## src/rtl/sd_param.sv

```systemverilog
// -----------------------------------------------------------------------------
// sd_param - parametrised serial sequence detector
//
// Purpose:
//   Shifts accepted serial bits into a PAT_W-bit window and compares the window
//   with a pattern latched at start. It flags each match one clock after the
//   sampling edge and counts matches (saturating). It pulses done after SEQ_LEN
//   accepted bits. Matching can be overlapping or non-overlapping. In
//   non-overlapping mode the window fill restarts after a match, so the next
//   match needs PAT_W fresh bits.
//
// Ports:
//   clk          in   1      rising-edge clock
//   rst_n        in   1      asynchronous reset, active low
//   start        in   1      pulse: latch cfg, clear window/counts, enter RUN
//   pattern_cfg  in   PAT_W  target pattern, MSB = oldest bit of the window
//   overlap_en   in   1      1 = overlapping matches, 0 = flush after a match
//   valid_in     in   1      pattern_in valid this cycle (used in RUN only)
//   pattern_in   in   1      serial data bit
//   Dout         out  1      registered match flag for the bit accepted last cycle
//   done         out  1      1-cycle pulse, coincident with the last bit's Dout
//   match_cnt    out  CNT_W  matches in the current/last run, held until start
//
// States:
//   S_IDLE | waiting for start; data inputs ignored
//   S_RUN  | accepting bits, matching, counting
//   S_DONE | one cycle after the SEQ_LEN-th accepted bit; returns to S_IDLE
// -----------------------------------------------------------------------------
module sd_param #(
  parameter int PAT_W   = 4,
  parameter int SEQ_LEN = 14,
  parameter int CNT_W   = 5
) (
  input  logic             clk,
  input  logic             rst_n,
  input  logic             start,
  input  logic [PAT_W-1:0] pattern_cfg,
  input  logic             overlap_en,
  input  logic             valid_in,
  input  logic             pattern_in,
  output logic             Dout,
  output logic             done,
  output logic [CNT_W-1:0] match_cnt
);

  localparam int FILL_W = $clog2(PAT_W + 1);
  localparam int BCNT_W = $clog2(SEQ_LEN + 1);

  localparam logic [FILL_W-1:0] FILL_MAX  = FILL_W'(PAT_W);
  localparam logic [FILL_W-1:0] FILL_PM1  = FILL_W'(PAT_W - 1);
  localparam logic [BCNT_W-1:0] BCNT_LAST = BCNT_W'(SEQ_LEN - 1);

  typedef enum logic [1:0] {
    S_IDLE = 2'd0,
    S_RUN  = 2'd1,
    S_DONE = 2'd2
  } state_t;

  state_t             state_q,  state_d;
  logic [PAT_W-1:0]   pat_q,    pat_d;
  logic               ovl_q,    ovl_d;
  // Only the PAT_W-1 older bits need storing; the newest bit is pattern_in.
  logic [PAT_W-2:0]   win_q,    win_d;
  logic [FILL_W-1:0]  fill_q,   fill_d;
  logic [BCNT_W-1:0]  bcnt_q,   bcnt_d;
  logic [CNT_W-1:0]   cnt_q,    cnt_d;
  logic               dout_q,   dout_d;
  logic               done_q,   done_d;

  logic               accept;
  logic [PAT_W-1:0]   win_new;
  logic               hit;

  always_comb begin
    accept  = (state_q == S_RUN) && valid_in && !start;
    win_new = {win_q, pattern_in};
    // The old fill must already be PAT_W-1 so the new window is all real bits.
    hit     = accept && (fill_q >= FILL_PM1) && (win_new == pat_q);
  end

  always_comb begin
    state_d = state_q;
    pat_d   = pat_q;
    ovl_d   = ovl_q;
    win_d   = win_q;
    fill_d  = fill_q;
    bcnt_d  = bcnt_q;
    cnt_d   = cnt_q;
    dout_d  = 1'b0;
    done_d  = 1'b0;

    if (start) begin
      // A restart from any state abandons the current run silently.
      state_d = S_RUN;
      pat_d   = pattern_cfg;
      ovl_d   = overlap_en;
      win_d   = '0;
      fill_d  = '0;
      bcnt_d  = '0;
      cnt_d   = '0;
    end else begin
      case (state_q)
        S_IDLE: begin
          state_d = S_IDLE;
        end
        S_RUN: begin
          if (accept) begin
            win_d  = win_new[PAT_W-2:0];
            fill_d = (fill_q == FILL_MAX) ? fill_q : fill_q + FILL_W'(1);
            bcnt_d = bcnt_q + BCNT_W'(1);
            if (hit) begin
              dout_d = 1'b1;
              if (cnt_q != {CNT_W{1'b1}}) begin
                cnt_d = cnt_q + CNT_W'(1);
              end
              if (!ovl_q) begin
                fill_d = '0;
              end
            end
            if (bcnt_q == BCNT_LAST) begin
              state_d = S_DONE;
              done_d  = 1'b1;
            end
          end
        end
        S_DONE: begin
          state_d = S_IDLE;
        end
        default: begin
          state_d = S_IDLE;
        end
      endcase
    end
  end

  always_ff @(posedge clk or negedge rst_n) begin
    if (!rst_n) begin
      state_q <= S_IDLE;
      pat_q   <= '0;
      ovl_q   <= 1'b0;
      win_q   <= '0;
      fill_q  <= '0;
      bcnt_q  <= '0;
      cnt_q   <= '0;
      dout_q  <= 1'b0;
      done_q  <= 1'b0;
    end else begin
      state_q <= state_d;
      pat_q   <= pat_d;
      ovl_q   <= ovl_d;
      win_q   <= win_d;
      fill_q  <= fill_d;
      bcnt_q  <= bcnt_d;
      cnt_q   <= cnt_d;
      dout_q  <= dout_d;
      done_q  <= done_d;
    end
  end

  assign Dout      = dout_q;
  assign done      = done_q;
  assign match_cnt = cnt_q;

endmodule

```

## config.mk

```make
export PLATFORM = asap7
export DESIGN_NAME = sd_param
export DESIGN_NICKNAME = d
export VERILOG_FILES = /design/src/rtl/sd_param.sv
export SDC_FILE = /design/constraint.sdc
export NUM_CORES = 1
export LEC_CHECK = 0
export BUFFER_PORTS_ARGS = -buffer_cell BUFx2_ASAP7_75t_R
export CORE_ASPECT_RATIO = 1.75
export CORE_MARGIN = 1
export CORE_UTILIZATION = 38
export CORNER = WC
export DETAILED_ROUTE_END_ITERATION = 10
export SETUP_SLACK_MARGIN = 40.0
export SYNTH_ARGS = -nofsm -noshare
export SYNTH_HDL_FRONTEND = slang
export SYNTH_SLANG_ARGS = --single-unit
```

## constraint.sdc

```tcl
# times in ps, capacitances in fF
create_clock -name clk -period 460 [get_ports clk]
set_input_delay 69 -clock clk [delete_from_list [all_inputs] [get_ports clk]]
set_output_delay 69 -clock clk [all_outputs]
set_load 5 [all_outputs]
```

==> results.yml, run 1 <==
routing:
  avgRoutedWirePerCell_um: 1.32
  drtIter0Drc: 25
  wl_m2_um: 104
  dr.pass1.iters: 2
  wirelength_um: 308
  dr_total_vias: 1186
  drc_errors: 0
  ant_nets: 0
  m3_length_um: 172
  routed-wl-m4_um: 18
  via_per_inst: 5.07
sta:
  relSlewSlack_pct: 49.1
  rsz0062_at_grt: "false"
  tightest_slew_ps: 163
  fin_skew_ps: 7.13
  drv_slew: 0
  setup_tns_ps: 0
  hold_viol_final: 0
  setup_viol: 0
  finalCriticalPeriod_ps: 408
  fmax_mhz: 2450
  post-route-period-util_pct: 88.8
die:
  rows: 33
  die_area_um2: 80.5
  start_util_pct: 39.3
  chipWidth_um: 7.23
  io_pins: 17
  coreArea_um2: 46.2
  fp.dieH_um: 11.1
clock_tree:
  cts_hold_buf: 0
  clock_latency_ps: 73
  clk_pin_slew_worst_paths_ps: 63
  h-tree-depth: 1
  cts-resized-gates: 0
  clock-sinks: 24
  clockRootBuffer: "BUFx2"
  clk_path_buf_depth: 2
  cts_tree: "built"
  post-cts-setup-buffer-count: 0
  numCtsBuffers: 3
grt:
  grt_pass1_wl_um: 521
  grt_pass1_vias: 1185
  grt_overflow: 0
  grt_max_degree: 25
  track_usage_pct: 5.14
place:
  place_inst: 230
  dp_hpwl_um: 244
  io_buffer_count: 16
  place_congestion: 0.504
critical_path:
  worstReg2RegStart: "state_q[1]"
  crit_type: "reg -> reg"
  r2r_slack_ps: 52
  reg2regPathDepth: 6
  r2r_end: "done"
  worstSetupStartpointType: "flop"
  critical_path.startpoint: "state_q[1]"
  cp-endpoint: "done"
  cp.arrival_ps: 457
  required_ps: 508
  end_kind: "flop"
  crit_path_max_fanout: 9
synth:
  syn_area_um2: 18.2
  seq_area_frac_synth_pct: 50.1
  ys.warnings.count: 1
  async_reset_ff_share_pct: 100
  syn-mean-instance-area_um2: 0.144
  synth_flop_cell: "DFFASRHQNx1"
  synth_top_area_share_pct: 50.1
  ys_ff_latch: 24
  synth.top_cells.by_count: "DFFASRHQNx1, INVx1, NOR2x1, OAI21x1"
  synth_area_leaders: "DFFASRHQNx1, NOR2x1, OAI21x1"
  synth_top_area_cell: "DFFASRHQNx1"
  synth_cell_types: 20
  synth_cells: 126
  yosysMostFrequentCell: "DFFASRHQNx1"
power_and_ir_drop:
  ir_drop_v: 0.00120
  swShare_pct: 32.6
  leakagePower_nw: 202
  clkPwrFrac_pct: 34.1
  p_seq_share_pct: 48.0
  p_int_mw: 0.0502
  switchingPower_mw: 0.0244
  pwr_density_cell_mw_per_mm2: 3330
  combinationalPowerShare_pct: 17.9
worst_hold_path:
  min_path_type: "in -> async"
finish:
  stdcell_count: 234
  drive_gt1_share_pct: 25.0
  fin_nets: 179
  antenna_cells: 0
  area_growth_pct: 23.5
outcome:
  status: "finished clean"
flow_run:
  maxCapViolations: 0
through the flow:
stage | total power, mW | utilization, % | hold slack (ps) | setup slack (ps) | cell area [um^2]
floorplan | 0.0472 | - | 40.8 | 59.8 | 19.2
global placement | 0.0502 | 47.7 | 87.1 | 58.6 | 22.0
detailed placement | 0.0504 | 47.7 | 90.5 | 53.8 | 22.0
CTS | 0.0753 | 48.6 | 11.4 | 54.2 | 22.4
global route | 0.0777 | 48.6 | 7.46 | 43.6 | 22.4
finish | 0.0748 | 48.6 | 10.7 | 51.7 | 22.4
sequential cells by signal, indices dropped and copies added (netlist names):
| register | flops |
|---|---|
| bcnt_q | 4 |
| pat_q | 4 |
| Dout | 1 |
| fill_q | 3 |
| match_cnt | 5 |
| ovl_q | 1 |
| done | 1 |
| win_q | 3 |
| state_q | 2 |
layer usage:
layer / vias to the layer above / GRT usage (%) / part of all wire (%)
M7: - / 0 / 0
M6: 0 / 0 / 0
M5: 0 / 2.24 / 3.9
M4: 10 / 1.43 / 5.8
M3: 39 / 11.2 / 56
M2: 663 / 9.93 / 34
M1: 474 / - / -
cell families (layout without fill, tap and decap cells):
logic type / count (synthesis) / after routing / synth area share [%]
AOI/OAI and AO/OA: 25 / 25 / 14.4
xor gates and xnor gates: 5 / 5 / 4.41
buffers and inverters: 24 / 43 / 7.22
DFF: 24 / 24 / 50.1
other: 1 / 24 / 0.241
and+or+nand+nor: 47 / 47 / 23.7
final cells by class:
class	count	area, um^2
flip-flops and latches	24	9.10
inverters	20	0.875
repair buffers	19	1.39
well taps	66	1.92
tie cells	24	1.05
fillers	260	23.8
clock buffers	4	0.394
multi-input cells	77	7.71
worst max-delay path, cell delays in order, from the launching register on:
cell and delay, ps:
DFFASRHQNx1 106, INVx1 18, OR4x1 68, BUFx2 58, OR3x1 57, OR3x1 58
INVx1 18
layout by cell type (no fill, tap or decap), types with 5 or more instances in the layout:
cell         synthesis  final
BUFx2                2     22
OA21x2               5      5
NOR2x1              12     12
OR4x1                6      6
AO21x1               8      8
OAI21x1              9      9
OR3x1                8      8
TIEHIx1              1     24
NAND2x1              8      8
INVx1               20     20
DFFASRHQNx1         24     24
worst min-delay path by stage:
| stage | endpoint | slack (ps) | cells past startpoint |
|---|---|---|---|
| after floorplan | Dout | 41 | 0 |
| after detailed placement | bcnt_q[2] | 90 | 1 |
| after global routing | pat_q[0] | 7 | 2 |
| after CTS | Dout | 11 | 1 |
| final | Dout | 11 | 1 |
| after global placement | bcnt_q[2] | 87 | 1 |
power by group through the flow:
stage	registers [mW]	logic (mW)	clock network [mW]
CTS	0.0359	0.0135	0.0259
detailed placement	0.0370	0.0135	0
finish	0.0359	0.0134	0.0255
floorplan	0.0366	0.0106	0
global placement	0.0369	0.0133	0
global route	0.0362	0.0143	0.0273
Power figures use the tool's default switching activity.
==> run 2, diff against run 1 <==
CELL_PAD_IN_SITES_DETAIL_PLACEMENT = 1   (was unset)
CELL_PAD_IN_SITES_GLOBAL_PLACEMENT = 2   (was unset)
CORE_ASPECT_RATIO = 0.7   (was 1.75)
PLACE_DENSITY_LB_ADDON = 0.1   (was unset)
==> run 2 against run 1 <==
Against the previous run:
- design area is 2.9% lower
- critical path depth is 1 lower
- first-iteration DRC count is 16% lower
- highest routed layer unchanged
- critical endpoint is now match_cnt[0]
- clock power is 16% lower
- critical path type unchanged
==> results.yml, run 2 (synthesis results as in run 1) <==
critical_path:
  worstSetupStartpointType: "flop"
  cp.arrival_ps: 478
  reg2regPathDepth: 5
  worstPathCellList: "XNOR2x2, NAND2x1, OR4x1, OR3x1, OA211x2"
  crit_type: "reg -> reg"
  cp_slowest_stage_delay_ps: 126
  cp_slowest_cell: "DFFASRHQNx1"
  end_kind: "flop"
  required_ps: 533
  crit_path_max_fanout: 7
finish:
  area_growth_pct: 19.9
  fin_nets: 181
  antenna_cells: 0
  largest_reg_flops: 5
  final_cell_mix: "DFFASRHQNx1, TIEHIx1, BUFx2"
  drive_gt1_share_pct: 25.9
  fillers: 334
die:
  rows: 21
  chipWidth_um: 10.3
  die_area_um2: 79.9
  start_util_pct: 39.0
  io_pins: 17
  fp.dieH_um: 7.79
  coreArea_um2: 46.5
clock_tree:
  numCtsBuffers: 3
  h-tree-depth: 1
  post-cts-setup-buffer-count: 0
  clk_path_buf_depth: 2
  cts_tree: "built"
  cts_hold_buf: 0
  clk_pin_slew_worst_paths_ps: 69
  clock-sinks: 24
  clock_latency_ps: 76
  cts-resized-gates: 0
  clockRootBuffer: "BUFx2"
routing:
  drc_errors: 0
  routed-wl-m4_um: 20
  dr.pass1.iters: 2
  via_per_inst: 5.68
  ant_nets: 0
  m3_length_um: 154
  wirelength_um: 330
  drtIter0Drc: 21
  dr_total_vias: 1204
  wl_m2_um: 146
  avgRoutedWirePerCell_um: 1.56
sta:
  tightest_slew_ps: 162
  drv_slew: 0
  rsz0062_at_grt: "false"
  setup_slack_ps: 54.7
  setup_tns_ps: 0
  finalCriticalPeriod_ps: 405
  relSlewSlack_pct: 49.4
  fmax_mhz: 2470
  hold_viol_final: 0
  fin_skew_ps: 9.52
  post-route-period-util_pct: 88.1
  setup_viol: 0
place:
  dp_hpwl_um: 252
  place_worst_setup_slack_ps: 45.5
  place_congestion: 0.514
  io_buffer_count: 16
grt:
  grt_overflow: 0
  grt_pass1_wl_um: 529
  track_usage_pct: 5.23
  grt_pass1_vias: 1158
  grt_max_degree: 25
worst_hold_path:
  min_path_type: "in -> async"
power_and_ir_drop:
  pwr_density_cell_mw_per_mm2: 3250
  ir_drop_v: 0.00121
  leakagePower_nw: 203
flow_run:
  maxCapViolations: 0
outcome:
  status: "finished clean"
run 2: worst max-delay path, delay by kind of cell (launching register included):
kind            cells  cell delay [ps]
compound gates      1               54
simple gates        3              166
xor+xnor            1               54
flops               1              126
run 2: final timing paths:
| check | slack [ps] | startpoint | endpoint |
|---|---|---|---|
| max | 55 | win_q[0] | match_cnt[0] |
| min | 8 | rst_n | bcnt_q[2] |
| max reg2reg | 55 | win_q[0] | match_cnt[0] |
| min reg2reg | 85 | bcnt_q[2] | bcnt_q[2] |
| max in group asynchronous | 410 | rst_n | win_q[2] |
| min in group clk | 8 | pattern_cfg[1] | pat_q[1] |
run 2: per-stage QoR:
step                cells  cell area, um^2  util [%]  power, mW  hold WS (ps)
finish                212             21.8      46.8     0.0709          7.52
CTS                   211             21.7      46.6     0.0714          5.65
global route          212             21.8      46.8     0.0733          3.45
floorplan             149             19.2         -     0.0472          40.8
detailed placement    207             21.4      46.0     0.0505          88.2
global placement      207             21.4      46.0     0.0503          86.0
run 2: routing by layer:
layer | part of all wire, % | vias up | track usage (%)
M3 | 47 | 33 | 10.2
M4 | 6.1 | 11 | 2.57
M1 | - | 478 | -
M2 | 44 | 682 | 11.6
M7 | 0 | - | 0
M6 | 0 | 0 | 0
M5 | 2.4 | 0 | 1.16
run 2: cell type report:
type / instances / area [um^2] / area share [%]
inverters: 20 / 0.875 / 4.02
multi-input cells: 77 / 7.71 / 35.4
clock inverters: 1 / 0.0729 / 0.335
clock buffers: 3 / 0.219 / 1.00
repair buffers: 21 / 1.53 / 7.03
tie cells: 24 / 1.05 / 4.82
well taps: 42 / 1.22 / 5.62
flip-flops and latches: 24 / 9.10 / 41.8
run 2: power by group:
| group | internal (mW) | switching [mW] | leakage, nW |
|---|---|---|---|
| registers | 0.0334 | 0.00244 | 48.9 |
| logic | 0.00591 | 0.00753 | 150 |
| clock network | 0.00609 | 0.0153 | 3.89 |
==> run 3, diff against run 2 <==
CORE_UTILIZATION = 39   (was 38)
==> run 3 against run 2 <==
Against the previous run:
- die area down 2.0%
- first-iteration DRC count down 29%
- register-to-register slack better by 3 ps
- critical path type unchanged
- combinational power about the same
- critical path depth up 1
- sequential cell count unchanged
- non-clock buffer count down 2
- sequential share of layout area up 0.20 points
- total power up 5.3%
==> results.yml, run 3 (synthesis results as in run 1) <==
outcome:
  status: "finished clean"
critical_path:
  worstPathCellList: "INVx1, OR4x1, BUFx2, OR3x1, OR3x1, INVx1"
  worstReg2RegStart: "state_q[1]"
  required_ps: 514
  reg2regPathDepth: 6
  end_kind: "flop"
  r2r_slack_ps: 57
  cp.arrival_ps: 457
  critical_path.top_delay_family: "simple AND/OR/NAND/NOR gates"
  cp_slowest_stage_delay_ps: 106
  cp_num_buf_inv: 3
  r2r_end: "done"
  crit_type: "reg -> reg"
  worstSetupStartpointType: "flop"
  cp_slowest_cell: "DFFASRHQNx1"
  crit_path_max_fanout: 9
clock_tree:
  clock_latency_ps: 72
  h-tree-depth: 1
  numCtsBuffers: 3
  clock-sinks: 24
  clk_pin_slew_worst_paths_ps: 61
  post-cts-setup-buffer-count: 0
  cts-resized-gates: 0
  cts_tree: "built"
  clockRootBuffer: "BUFx2"
  cts_hold_buf: 0
  clk_path_buf_depth: 2
routing:
  top_layer: "M5"
  wl_m2_um: 140
  drc_errors: 0
  avgRoutedWirePerCell_um: 1.59
  routed-wl-m4_um: 31
  ant_nets: 0
  dr_total_vias: 1243
  drtIter0Drc: 15
  m3_length_um: 151
  via_per_inst: 5.98
  dr.pass1.iters: 2
  wirelength_um: 331
finish:
  area_growth_pct: 19.3
  final_cell_mix: "DFFASRHQNx1, TIEHIx1, BUFx2"
  fillers: 310
  final_core_util_pct: 49.6
  stdcell_area_um2: 21.7
  stdcell_count: 208
  largest_reg_flops: 5
  antenna_cells: 0
  fin_nets: 179
  drive_gt1_share_pct: 25.0
sta:
  fmax_mhz: 2480
  fin_skew_ps: 6.78
  finalCriticalPeriod_ps: 403
  setup_tns_ps: 0
  hold_viol_final: 0
  setup_slack_ps: 57.3
  whs_ps: 11.9
  tightest_slew_ps: 165
  post-route-period-util_pct: 87.6
  setup_viol: 0
  drv_slew: 0
  rsz0062_at_grt: "false"
  relSlewSlack_pct: 48.5
die:
  fp.dieH_um: 7.71
  io_pins: 17
  chipWidth_um: 10.2
  coreArea_um2: 43.7
  start_util_pct: 41.5
  die_area_um2: 78.3
  rows: 20
power_and_ir_drop:
  pwr_density_cell_mw_per_mm2: 3440
  leakagePower_nw: 202
  ir_drop_v: 0.00116
  power_mw: 0.0746
place:
  io_buffer_count: 16
  place_inst: 204
  placed_area_um2: 21.3
  place_worst_setup_slack_ps: 50.8
  place_congestion: 0.531
  dp_hpwl_um: 256
grt:
  grt_pass1_vias: 1215
  track_usage_pct: 5.59
  grt_overflow: 0
  grt_pass1_wl_um: 552
  grt_max_degree: 25
worst_hold_path:
  min_path_type: "in -> async"
flow_run:
  maxCapViolations: 0
## run 3: changes by cell type in the layout (fill, tap and decap cells not counted), sizes merged
cell	delta
BUF	-1
INV	-1
## run 3: area by class of cell
class | instances | area (um^2) | share of cell area (%)
clock buffers | 4 | 0.394 | 1.82
inverters | 20 | 0.875 | 4.03
multi-input cells | 77 | 7.71 | 35.6
flip-flops and latches | 24 | 9.10 | 42.0
well taps | 40 | 1.17 | 5.38
tie cells | 24 | 1.05 | 4.84
repair buffers | 19 | 1.39 | 6.39
## run 3: report_power, final
part / internal [mW] / switching (mW)
registers: 0.0334 / 0.00248
clock network: 0.0110 / 0.0141
logic: 0.00583 / 0.00764
total: 0.0502 / 0.0243
## run 3: worst max path at each step
stage	to	cells after the start	from	slack [ps]
finish	done	6	state_q[1]	57
global route	state_q[1]	6	state_q[1]	41
CTS	done	6	state_q[1]	55
detailed placement	done	7	valid_in	51
global placement	state_q[1]	7	valid_in	60
floorplan	match_cnt[0]	6	win_q[0]	60
## run 3: per-layer routing
layer,up-vias,track usage [%]
M2,701,13.0
M7,-,0
M6,0,0
M3,59,10.5
M1,474,-
M4,9,2.76
M5,0,1.28
